--- config.mk ---
export PLATFORM = ihp-sg13g2
export DESIGN_NAME = spi_slave_core
export DESIGN_NICKNAME = d
export VERILOG_FILES = /design/src/rtl/spi_pkg.sv /design/src/rtl/spi_sync.sv /design/src/rtl/spi_slave_core.sv
export SDC_FILE = /design/constraint.sdc
export NUM_CORES = 1
export LEC_CHECK = 0
export ABC_AREA = 1
export BUFFER_PORTS_ARGS = -buffer_cell sg13g2_buf_2
export CAP_MARGIN = 20
export CORE_MARGIN = 25
export CORE_UTILIZATION = 30
export CTS_CLUSTER_DIAMETER = 40
export DETAILED_ROUTE_END_ITERATION = 8
export PLACE_DENSITY = 0.56
export SYNTH_ARGS = -nofsm -noshare
export SYNTH_HDL_FRONTEND = slang
export SYNTH_HIERARCHICAL = 1
export SYNTH_SLANG_ARGS = --single-unit
--- constraint.sdc ---
create_clock -name clock -period 1.2 [get_ports clock]
set_clock_uncertainty 0.15 [all_clocks]
set_input_delay 0 -clock clock [delete_from_list [all_inputs] [get_ports clock]]
set_output_delay 0 -clock clock [all_outputs]
set_load 0.1 [all_outputs]
--- src/rtl/spi_pkg.sv ---
// Shared constants for the SPI responder: FSM state encoding, SPI mode
// encodings and the minimum sclk phase length in system clock cycles.
// Optional feature macro: SPI_SLAVE_SCLK_FILTER_EN (sclk glitch filter).
package spi_pkg;

    // FSM state encoding
    localparam logic [0:0] ST_IDLE   = 1'b0;
    localparam logic [0:0] ST_ACTIVE = 1'b1;

    // SPI modes encoded as {cpol, cpha}
    localparam logic [1:0] MODE0 = 2'b00;
    localparam logic [1:0] MODE1 = 2'b01;
    localparam logic [1:0] MODE2 = 2'b10;
    localparam logic [1:0] MODE3 = 2'b11;

    // Shortest sclk phase (in clock cycles) the responder can follow
`ifdef SPI_SLAVE_SCLK_FILTER_EN
    localparam int MIN_PHASE = 5;
`else
    localparam int MIN_PHASE = 4;
`endif

endpackage

--- src/rtl/spi_sync.sv ---
// Two-flop synchroniser for one asynchronous pad input. RESET_VAL sets the
// value both flops take during reset (1 for an active-low select, 0 otherwise).
module spi_sync #(
    parameter logic RESET_VAL = 1'b0
) (
    input  logic clock,
    input  logic reset,
    input  logic din_i,
    output logic dout_o
);

    logic meta_q;
    logic sync_q;

    // Two-stage capture of the asynchronous input
    always_ff @(posedge clock) begin
        if (reset) begin
            meta_q <= RESET_VAL;
            sync_q <= RESET_VAL;
        end else begin
            meta_q <= din_i;
            sync_q <= meta_q;
        end
    end

    assign dout_o = sync_q;

endmodule

--- src/rtl/spi_slave_core.sv ---
// SPI responder: oversamples sclk/ss_n/mosi with the system clock,
// deserialises D_WIDTH-bit words onto rx_data and serialises tx_data onto
// miso, MSB first, in any CPOL/CPHA mode with back-to-back words.
// Optional feature macro: SPI_SLAVE_SCLK_FILTER_EN -- when defined, the
// synchronised sclk must be stable for two samples before it is accepted.
module spi_slave_core
    import spi_pkg::*;
#(
    parameter int D_WIDTH = 8
) (
    input  logic               clock,
    input  logic               reset,
    input  logic               cpol,
    input  logic               cpha,
    input  logic [D_WIDTH-1:0] tx_data,
    input  logic               sclk,
    input  logic               ss_n,
    input  logic               mosi,
    output logic               miso,
    output logic               tx_ack,
    output logic [D_WIDTH-1:0] rx_data,
    output logic               rx_valid,
    output logic               busy
);

    localparam int CNT_W = $clog2(D_WIDTH + 1);

    logic sclk_sync;
    logic ss_n_sync;
    logic mosi_sync;

    spi_sync #(.RESET_VAL(1'b0)) u_sync_sclk (
        .clock (clock),
        .reset (reset),
        .din_i (sclk),
        .dout_o(sclk_sync)
    );

    spi_sync #(.RESET_VAL(1'b1)) u_sync_ss_n (
        .clock (clock),
        .reset (reset),
        .din_i (ss_n),
        .dout_o(ss_n_sync)
    );

    spi_sync #(.RESET_VAL(1'b0)) u_sync_mosi (
        .clock (clock),
        .reset (reset),
        .din_i (mosi),
        .dout_o(mosi_sync)
    );

    // ------------------------------------------------------------------
    // sclk edge detection
    // ------------------------------------------------------------------
    logic sclk_q;      // previous accepted sclk level
    logic sclk_f;      // accepted (optionally filtered) sclk level
    logic sample_q;    // registered sample-edge strobe
    logic shift_q;     // registered shift-edge strobe

`ifdef SPI_SLAVE_SCLK_FILTER_EN
    logic sclk_prev_q;

    // Remember the last synchronised sample so a level is only accepted
    // once it has been seen twice in a row
    always_ff @(posedge clock) begin
        if (reset) begin
            sclk_prev_q <= 1'b0;
        end else begin
            sclk_prev_q <= sclk_sync;
        end
    end

    assign sclk_f = (sclk_sync == sclk_prev_q) ? sclk_sync : sclk_q;
`else
    assign sclk_f = sclk_sync;
`endif

    logic sclk_edge;
    logic lead_edge;
    logic trail_edge;

    assign sclk_edge  = (sclk_f != sclk_q);
    assign lead_edge  = sclk_edge && (sclk_f != cpol);
    assign trail_edge = sclk_edge && (sclk_f == cpol);

    // Register the edge strobes; cpha picks which edge samples mosi
    always_ff @(posedge clock) begin
        if (reset) begin
            sclk_q   <= 1'b0;
            sample_q <= 1'b0;
            shift_q  <= 1'b0;
        end else begin
            sclk_q   <= sclk_f;
            sample_q <= cpha ? trail_edge : lead_edge;
            shift_q  <= cpha ? lead_edge  : trail_edge;
        end
    end

    // ------------------------------------------------------------------
    // Frame FSM and shift registers
    // ------------------------------------------------------------------
    logic [0:0]         state_q,    state_d;
    logic [CNT_W-1:0]   bit_cnt_q,  bit_cnt_d;
    logic [D_WIDTH-1:0] rx_shift_q, rx_shift_d;
    logic [D_WIDTH-1:0] tx_shift_q, tx_shift_d;
    logic [D_WIDTH-1:0] rx_data_q,  rx_data_d;
    logic               rx_valid_q, rx_valid_d;
    logic               tx_ack_q,   tx_ack_d;
    logic               miso_q,     miso_d;

    // Next-state logic: select/deselect, bit sampling, word boundary, shifting
    always_comb begin
        state_d    = state_q;
        bit_cnt_d  = bit_cnt_q;
        rx_shift_d = rx_shift_q;
        tx_shift_d = tx_shift_q;
        rx_data_d  = rx_data_q;
        rx_valid_d = 1'b0;
        tx_ack_d   = 1'b0;

        case (state_q)
            ST_IDLE: begin
                bit_cnt_d = '0;
                if (!ss_n_sync) begin
                    state_d    = ST_ACTIVE;
                    tx_shift_d = tx_data;
                    tx_ack_d   = 1'b1;
                end
            end
            default: begin
                if (ss_n_sync) begin
                    // Deselect beats any pending edge; partial word dropped
                    state_d   = ST_IDLE;
                    bit_cnt_d = '0;
                end else if (sample_q) begin
                    rx_shift_d = {rx_shift_q[D_WIDTH-2:0], mosi_sync};
                    if (bit_cnt_q == CNT_W'(D_WIDTH - 1)) begin
                        rx_data_d  = rx_shift_d;
                        rx_valid_d = 1'b1;
                        bit_cnt_d  = '0;
                        tx_shift_d = tx_data;
                        tx_ack_d   = 1'b1;
                    end else begin
                        bit_cnt_d = bit_cnt_q + CNT_W'(1);
                    end
                end else if (shift_q && (bit_cnt_q != '0)) begin
                    // A shift edge right after a load must keep the new MSB
                    tx_shift_d = {tx_shift_q[D_WIDTH-2:0], 1'b0};
                end
            end
        endcase

        miso_d = (state_d == ST_ACTIVE) ? tx_shift_d[D_WIDTH-1] : 1'b1;
    end

    // State and datapath registers
    always_ff @(posedge clock) begin
        if (reset) begin
            state_q    <= ST_IDLE;
            bit_cnt_q  <= '0;
            rx_shift_q <= '0;
            tx_shift_q <= '0;
            rx_data_q  <= '0;
            rx_valid_q <= 1'b0;
            tx_ack_q   <= 1'b0;
            miso_q     <= 1'b1;
        end else begin
            state_q    <= state_d;
            bit_cnt_q  <= bit_cnt_d;
            rx_shift_q <= rx_shift_d;
            tx_shift_q <= tx_shift_d;
            rx_data_q  <= rx_data_d;
            rx_valid_q <= rx_valid_d;
            tx_ack_q   <= tx_ack_d;
            miso_q     <= miso_d;
        end
    end

    assign miso     = miso_q;
    assign tx_ack   = tx_ack_q;
    assign rx_data  = rx_data_q;
    assign rx_valid = rx_valid_q;
    assign busy     = (state_q == ST_ACTIVE);

endmodule
==> run metrics, run 1 <==
LEAKAGE around 400 nW; Root Driver buf_4; worst setup path endpoint rx_data[5]$_SDFFE_PP0P_; H-tree lvl count 3; largest net degree at the start of global routing 9; fin cells 308; Detail Route Antenna Nets 0; post-route minimum period 1160 ps; Initial Util roughly 31%; vias in the first global route roughly 1600; Max Root-Sink Buffers 2; routed vias/inst 4.76; WL/cell roughly 18 µm; Fmax achieved 865 MHz; core area 10500 µm²; Worst R2R Path Depth 9; initial antenna violation count 0; drt first pass iters 4; first-pass GRT wire length between 8000 and 9000 µm; GR Util All Layers 3.41%; Cells after Synth between 150 and 200; pins over their slew limit 0; Critical R2R Capture rx_data[5]$_SDFFE_PP0P_; pwr/cell area roughly 600 nW/µm²; clk slew on worst S/H paths 40 ps; ant diodes 0; share of layout cells above drive strength 1 22.4%; crit path DAT between 1000 and 1500 ps; commonest non-fill, non-tap cell in the layout tiehi; nets between 300 and 400; # setup viols final 0; Clk Latency, worst-skew pair approximately 230 ps; Yosys reg bits 40; routability cong. slightly below 0.5; # Max-Cap Violations 0; Slew headroom roughly nine tenths; clock sinks 40; most frequent cells in the layout tiehi, dfrbpq_1, buf_1, buf_2, a21oi_1; kind of critical path reg -> reg; Layout area overhead 34.7%; nature of the critical path endpoint register; IO buf count 26; Tapcell Cnt 0; cts bufs inserted 9; Worst R2R Setup Slack approximately 43 ps; max-fanout violation count 0; Slew @ Worst Pin approximately 220 ps; hold_ws between 100 and 150 ps; FP Rows 27; Seq/Total Area, Yosys roughly three fifths; vias post-DR approximately 1500; final WL approximately 5600 µm; total power around 2.6 mW; Final period util 96.4%; HP Class reg -> reg; Mean Syn Cell Area between 15 and 20 µm²; Worst setup SP type register; worst setup path start bit_cnt_q[3]$_SDFFE_PP0P_; Fin. Hold Viols 0; Starting DRT DRC Count 70; grt ovf 0; die area about 24000 µm²; status complete, no violations; IO Pins 27; Synth Cell Area between 3000 and 4000 µm²; TritonCTS clock tree built; Die X between 150 and 200 µm; dpl cells approximately 270; fin util between 40% and 50%; r2r startpoint bit_cnt_q[3]$_SDFFE_PP0P_; Cell variety after synth 22; Worst EP required between 1000 and 1500 ps; maximum vdd drop 0.00444 V; Die Span Y ~150 µm; DRC violations left 0; Detailed Place HPWL between 4000 and 5000 µm; Warnings, synthesis 6; maximum fanout along the worst path 5; RSZ-0062 raised after global routing true
synthesized netlist by cell type, drive strengths merged:
cell type	instances	area, µm²
inv	31	191
tiehi	4	29.0
buf	4	45.4
nand2b	1	9.07
nand3	10	90.7
a21o	1	12.7
o21ai	18	163
dfrbpq	40	1960
nor3	5	45.4
xnor2	1	14.5
nor2b	4	39.9
a22oi	2	21.7
a21oi	28	254
xor2	2	29.0
nand2	22	167
nor2	20	167
per-stage QoR:
step | cell area (µm²) | TNS (ps) | setup WS [ps]
3_3_place_gp | 3860 | 0 | 31.2
4_1_cts | 4270 | 0 | 14.2
2_1_floorplan | 3500 | 0 | 26.3
5_1_grt | 4360 | -150 | -38.9
6_report | 4360 | 0 | 43.3
3_5_place_dp | 3860 | 0 | 1.80
how the worst min path moves through the flow:
stage	slack, ps	cells past startpoint	start	to
3_3_place_gp	-8	3	sclk	u_sync_sclk/meta_q$_SDFF_PP0_
2_1_floorplan	-100	1	reset	u_sync_mosi/meta_q$_SDFF_PP0_
5_1_grt	120	2	u_sync_mosi/meta_q$_SDFF_PP0_	u_sync_mosi/dout_o$_SDFF_PP0_
4_1_cts	110	2	u_sync_sclk/meta_q$_SDFF_PP0_	u_sync_sclk/dout_o$_SDFF_PP0_
3_5_place_dp	-6	3	sclk	u_sync_sclk/meta_q$_SDFF_PP0_
6_report	110	2	u_sync_sclk/meta_q$_SDFF_PP0_	u_sync_sclk/dout_o$_SDFF_PP0_
what timing repair did:
item                                    CTS  global route
resized for setup                         0            12
setup buffers                             1             6
gates cloned                              0             0
pin swaps                                 1             4
hold buffers                             14             0
endpoints found under the setup margin    4            15
hold endpoints to repair                 20             0
kinds of logic after synthesis:
group / synth area share, %
simple gates: 16.0
compound gates: 13.9
flops: 60.5
buf+inv: 7.28
other cells: 0.896
xor+xnor: 1.34
worst max-delay path: stages (launching register included):
cell and delay (ps):
dfrbpq_2 200, inv_4 30, nand2_2 50, nor2_2 70
nand3_1 110, nor2_2 140, buf_1 110, inv_2 50
o21ai_1 100, a21oi_1 40
routing by layer:
layer   up-vias  GRT usage (%)  share of wire [%]  routed length (µm)
Metal5        -              0                  0                   0
Metal4        0              0                1.1                  64
Metal1      837              -                  -                   -
Metal3       14           5.53                 43                2380
Metal2      615           8.46                 56                3130
cell type report:
class	count	area, µm²
multi-input combinational	114	1030
fill	690	6170
tie	40	290
timing repair buffer	67	695
inverter	31	196
sequential	40	1970
clock buffer	16	181
registers in the layout, summed over array words and instances, names as in the netlist:
signal,cells
rx_data,8
tx_shift_q,8
rx_shift_q,7
bit_cnt_q,4
busy,1
miso,1
rx_valid,1
sample_q,1
sclk_q,1
shift_q,1
tx_ack,1
u_sync_mosi/dout_o,1
u_sync_mosi/meta_q,1
u_sync_sclk/dout_o,1
u_sync_sclk/meta_q,1
u_sync_ss_n/dout_o,1
u_sync_ss_n/meta_q,1
report_power, final:
| part | internal (mW) | total, mW | switching (mW) |
|---|---|---|---|
| registers | 1.82 | 1.83 | 0.00930 |
| logic | 0.0584 | 0.127 | 0.0687 |
| clock network | 0.340 | 0.656 | 0.316 |
| total | 2.22 | 2.61 | 0.394 |
Note: power is estimated with default switching activity, not from simulation.
==> run 2, diff against run 1 <==
- ABC_AREA: 1 -> not set
- PLACE_DENSITY: 0.56 -> 0.55
==> run metrics, run 2 <==
first-pass GRT wire length 9170 µm (was 8960 µm); Warnings, synthesis 6 (unchanged); top_reg_cell synth dfrbpq_1 (unchanged); worst setup path start reset (was bit_cnt_q[3]$_SDFFE_PP0P_); share of layout cells above drive strength 1 15.9% (was 22.4%); die area 25100 µm² (was 23700 µm²); IO buf count 26 (unchanged); area share of the largest cell type after synthesis 55.7% (was 60.5%); routed vias/inst 4.84 (was 4.76); Cell variety after synth 29 (was 22); Clk Latency, worst-skew pair 230 ps (about the same); Detailed Place HPWL 4140 µm (was 4090 µm); most frequent cells in the layout tiehi, dfrbpq_1, nand2b_1, buf_2, o21ai_1 (was tiehi, dfrbpq_1, buf_1, buf_2, a21oi_1); Worst setup SP type primary input (was register); HP Class reg -> reg (unchanged); H-tree lvl count 3 (unchanged); crit path DAT 1080 ps (was 1120 ps); Slew headroom 91.1% (was 91.3%); Yosys reg bits 40 (unchanged); Die Span Y 158 µm (was 154 µm); Layout area overhead 27.7% (was 34.7%); WL/cell 18.8 µm (was 18.1 µm); RSZ-0062 raised after global routing true (unchanged); Sw Share 14.6% (was 15.1%); Cells after Synth 199 (was 193); post-route minimum period 1120 ps (was 1160 ps); LEAKAGE 443 nW (was 398 nW); Routed Metal2 length 3030 µm (was 3130 µm); Metal4 Wirelength 25 µm (was 64 µm); pwr/cell area 581 nW/µm² (was 598 nW/µm²); largest net degree at the start of global routing 9 (unchanged); grt ovf 0 (unchanged); P_sw 382 µW (was 394 µW); Detail Route Antenna Nets 0 (unchanged); Die X 158 µm (was 154 µm); hold_ws 112 ps (was 109 ps); r2r startpoint bit_cnt_q[1]$_SDFFE_PP0P_ (was bit_cnt_q[3]$_SDFFE_PP0P_); vias in the first global route 1605 (was 1555); cts bufs inserted 9 (unchanged); Power Internal 2.23 mW (was 2.22 mW); Slew @ Worst Pin 224 ps (was 219 ps); Comb power frac 5.3% (was 4.9%); clk slew on worst S/H paths 40 ps (about the same); vias post-DR 1458 (was 1466); initial antenna violation count 0 (unchanged); main area contributors after synthesis dfrbpq_1, nand2b_1, o21ai_1, mux2_1, nor2b_1 (was dfrbpq_1, a21oi_1, o21ai_1, nand2_1, inv_1); Max Root-Sink Buffers 2 (unchanged); most common cell in the synthesized netlist dfrbpq_1 (unchanged); sequential fraction of design power 69.9% (was 70.0%); Root Driver buf_4 (unchanged); CP Cell Sequence dlygate4sd3_1 > buf_2 > buf_1 > nor2b_1 > dlygate4sd3_1 (was inv_4 > nand2_2 > nor2_2 > nand3_1 > nor2_2 > buf_1 > inv_2 > o21ai_1 > a21oi_1); DRC violations left 0 (unchanged); maximum vdd drop 0.00523 V (was 0.00444 V); critical path's largest stage delay 370 ps (was 200 ps); max-fanout violation count 0 (unchanged); Synth Cell Area 3520 µm² (was 3240 µm²); crit-path most repeated cell dlygate4sd3_1 (was nor2_2); TritonCTS clock tree built (unchanged); final WL 5650 µm (was 5580 µm); IO Pins 27 (unchanged); area leader, netlist dfrbpq_1 (unchanged); drt first pass iters 3 (was 4); Tapcell Cnt 0 (unchanged); nature of the critical path endpoint register (unchanged); # setup viols final 0 (unchanged); # Max-Cap Violations 0 (unchanged); nets 311 (was 318); Hold Path Origin u_sync_mosi/meta_q$_SDFF_PP0_ (was u_sync_sclk/meta_q$_SDFF_PP0_); WL Metal3 2600 µm (was 2380 µm); power share of the clock group 24.8% (was 25.1%); Fin. Hold Viols 0 (unchanged); Initial Util 30.9% (was 30.7%); Mean Syn Cell Area 17.7 µm² (was 16.8 µm²); CP max-delay cell dlygate4sd3_1 (was dfrbpq_2); GR Util All Layers 3.39% (was 3.41%); clock sinks 40 (unchanged); kind of critical path in -> reg (was reg -> reg); status complete, no violations (unchanged); Worst EP required 1160 ps (was 1170 ps); commonest non-fill, non-tap cell in the layout tiehi (unchanged); maximum fanout along the worst path 8 (was 5); routability cong. 0.474 (was 0.493); Post-synth top cells dfrbpq_1, nand2b_1, o21ai_1 (was dfrbpq_1, a21oi_1, inv_1); Final period util 93.3% (was 96.4%); core area 11400 µm² (was 10500 µm²); pins over their slew limit 0 (unchanged); Starting DRT DRC Count 49 (was 70); setup TNS 0 ps (unchanged); Seq/Total Area, Yosys 55.7% (was 60.5%); Fill cells 742 (was 690); FP Rows 28 (was 27); Fmax achieved 893 MHz (was 865 MHz); ant diodes 0 (unchanged)
[run 2: area by class of cell]
cell class	count	area, µm²	share of cell area [%]
inverter	9	49.0	1.09
clock buffer	16	181	4.04
sequential	40	1970	43.8
tie	40	290	6.46
timing repair buffer	61	650	14.5
multi-input combinational	135	1360	30.2
[run 2: per-layer routing]
metal	track usage [%]	share of wire, %	vias up
Metal2	8.12	54	604
Metal1	-	-	850
Metal3	5.72	46	4
Metal5	0	0	-
Metal4	0	0.44	0
[run 2: logic make-up (layout without fill, tap and decap cells)]
group                  count (synthesis)  in the layout  share of synthesized area, %
buffers and inverters                 20             86                          5.00
multiplexers                           9              9                          4.64
XOR/XNOR                               4              4                          1.65
other                                  4             40                         0.825
AO/OA/AOI/OAI                         33             33                          8.56
flip-flops                            40             40                          55.7
AND/OR/NAND/NOR                       89             89                          23.6
[run 2: final timing paths]
kind	to	slack (ps)	cells past startpoint
worst max-delay path	u_sync_mosi/meta_q$_SDFF_PP0_	80	5
worst min-delay path	u_sync_mosi/dout_o$_SDFF_PP0_	110	1
worst max register to register	tx_shift_q[4]$_SDFFE_PP0P_	100	6
worst min register to register	u_sync_mosi/dout_o$_SDFF_PP0_	110	1
[run 2: power by group through the flow]
stage / combinational, mW / clock [mW] / sequential, mW
after global placement: 0.104 / 0 / 1.85
after detailed placement: 0.104 / 0 / 1.85
final: 0.137 / 0.648 / 1.82
after floorplan: 0.0648 / 0 / 1.85
after CTS: 0.136 / 0.687 / 1.82
after global routing: 0.153 / 0.740 / 1.82
[run 2: worst max-delay path, delay by kind of cell]
kind | cells | cell delay [ps]
AND/OR/NAND/NOR | 1 | 60
buffers and inverters | 4 | 1020
[run 2: repair_timing]
action / CTS / global route
hold buffers: 16 / 0
setup endpoints to repair: 1 / 16
resized for setup: 0 / 9
pin swaps: 1 / 2
setup buffers: 1 / 0
endpoints found under the hold margin: 26 / 0
[run 2: per-stage QoR]
stage	area, µm²	cells	power [mW]	worst slack, ps	utilization [%]
2_1_floorplan	3780	235	1.92	-70.7	-
3_3_place_gp	4020	268	1.95	1.05	35.4
3_5_place_dp	4020	268	1.95	2.08	35.4
4_1_cts	4470	301	2.64	14.2	39.3
5_1_grt	4490	301	2.71	-4.94	39.5
6_report	4490	301	2.61	80.1	39.5
==> run 3, diff against run 2 <==
==> constraint.sdc (replaced) <==
create_clock -name clock -period 1.2 [get_ports clock]
set_clock_uncertainty 0.15 [all_clocks]
set_input_delay 0.06 -clock clock [delete_from_list [all_inputs] [get_ports clock]]
set_output_delay 0.06 -clock clock [all_outputs]
set_load 0.1 [all_outputs]
==> run metrics, run 3 (synthesis results as in run 2) <==
status complete, no violations (unchanged); Layout area overhead 25.0% (was 27.7%); Worst EP required 1160 ps (about the same); Tapcell Cnt 0 (unchanged); max-fanout violation count 0 (unchanged); critical path's largest stage delay 210 ps (was 370 ps); drt first pass iters 3 (unchanged); Initial Util 30.9% (unchanged); HP Class in -> reg (was reg -> reg); pins over their slew limit 0 (unchanged); # Max-Cap Violations 0 (unchanged); nature of the critical path endpoint register (unchanged); Die Span Y 158 µm (unchanged); post-route cell area 4400 µm² (was 4490 µm²); LEAKAGE 448 nW (was 443 nW); ant diodes 0 (unchanged); FP Rows 28 (unchanged); most frequent cells in the layout tiehi, dfrbpq_1, nand2b_1, buf_2, o21ai_1 (unchanged); final WL 5580 µm (was 5650 µm); core area 11400 µm² (unchanged); maximum fanout along the worst path 5 (was 8); post-route minimum period 1110 ps (was 1120 ps); nets 305 (was 311); Fin. Hold Viols 0 (unchanged); grt ovf 0 (unchanged); Root Driver buf_4 (unchanged); WL/cell 18.9 µm (was 18.8 µm); cts bufs inserted 9 (unchanged); largest net degree at the start of global routing 9 (unchanged); CP max-delay cell dfrbpq_2 (was dlygate4sd3_1); IO buf count 26 (unchanged); vias post-DR 1436 (was 1458); die area 25100 µm² (unchanged); vias in the first global route 1567 (was 1605); first-pass GRT wire length 9020 µm (was 9170 µm); GR Util All Layers 3.35% (was 3.39%); hold_ws 10.8 ps (was 112 ps); pwr/cell area 591 nW/µm² (was 581 nW/µm²); crit path DAT 1060 ps (was 1080 ps); share of layout cells above drive strength 1 16.3% (was 15.9%); IO Pins 27 (unchanged); Max Root-Sink Buffers 2 (unchanged); clk slew on worst S/H paths 50 ps (was 40 ps); Detail Route Antenna Nets 0 (unchanged); initial antenna violation count 0 (unchanged); routed vias/inst 4.87 (was 4.84); DRC violations left 0 (unchanged); CP Cell Sequence nand4_1 > buf_2 > buf_2 > o21ai_1 > o21ai_1 > o21ai_1 (was dlygate4sd3_1 > buf_2 > buf_1 > nor2b_1 > dlygate4sd3_1); Fmax achieved 902 MHz (was 893 MHz); Worst setup SP type register (was primary input); Slew headroom 90.9% (was 91.1%); setup TNS 0 ps (unchanged); commonest non-fill, non-tap cell in the layout tiehi (unchanged); kind of critical path reg -> reg (was in -> reg); H-tree lvl count 3 (unchanged); Clk Latency, worst-skew pair 230 ps (about the same); # setup viols final 0 (unchanged); maximum vdd drop 0.00523 V (about the same); crit-path most repeated cell o21ai_1 (was dlygate4sd3_1); clock sinks 40 (unchanged); Starting DRT DRC Count 51 (was 49); Die X 158 µm (unchanged); Worst R2R Setup Slack 90 ps (was 100 ps); DP Area 4020 µm² (unchanged); routability cong. 0.474 (unchanged); Slew @ Worst Pin 227 ps (was 224 ps); RSZ-0062 raised after global routing true (unchanged); Final period util 92.3% (was 93.3%); TritonCTS clock tree built (unchanged); Detailed Place HPWL 4140 µm (unchanged)
## run 3: metal layers
layer	wire length, µm	track usage [%]	up-vias
Metal1	-	-	838
Metal5	0	0	-
Metal4	12	0	0
Metal3	2570	5.66	2
Metal2	2990	7.97	596
## run 3: worst max-delay path, delay by kind of cell, from the launching register on
family                 cells  cell delay [ps]
DFF                        1              210
AOI/OAI and AO/OA          3              270
buffers and inverters      2              220
and+or+nand+nor            1              140
## run 3: timing repair
item                                    in CTS  in global routing
hold buffers                                 9                  1
gates cloned                                 0                  0
setup buffers                                1                  0
pin swaps                                    1                  2
endpoints found under the setup margin       1                 16
endpoints found under the hold margin       12                  1
resized for setup                            0                  9
## run 3: path summary, 6_finish.rpt
kind | to | depth (start not counted) | startpoint
setup / recovery | tx_shift_q[4]$_SDFFE_PP0P_ | 6 | bit_cnt_q[1]$_SDFFE_PP0P_
hold / removal | tx_shift_q[1]$_SDFFE_PP0P_ | 5 | tx_data[1]
setup reg to reg | tx_shift_q[4]$_SDFFE_PP0P_ | 6 | bit_cnt_q[1]$_SDFFE_PP0P_
hold reg to reg | u_sync_mosi/dout_o$_SDFF_PP0_ | 1 | u_sync_mosi/meta_q$_SDFF_PP0_
## run 3: metrics by stage
step	setup WS, ps	std cells	util [%]	total power [mW]
floorplan	-70.7	235	-	1.92
global placement	1.05	268	35.4	1.95
detailed placement	2.08	268	35.4	1.95
CTS	14.2	294	38.3	2.63
global route	-4.94	295	38.6	2.70
finish	91.9	295	38.6	2.60
## run 3: power breakdown
| group | switching [mW] | internal [mW] | total [mW] |
|---|---|---|---|
| registers | 0.00784 | 1.82 | 1.82 |
| logic | 0.0643 | 0.0610 | 0.125 |
| clock network | 0.308 | 0.340 | 0.648 |
| total | 0.380 | 2.22 | 2.60 |
## run 3: area by class of cell
class	instances	area, µm²
Clock buffer	16	181
Sequential cell	40	1970
Tie cell	40	290
Inverter	9	49.0
Multi-Input combinational cell	135	1360
Fill cell	746	6980
Timing Repair Buffer	55	552
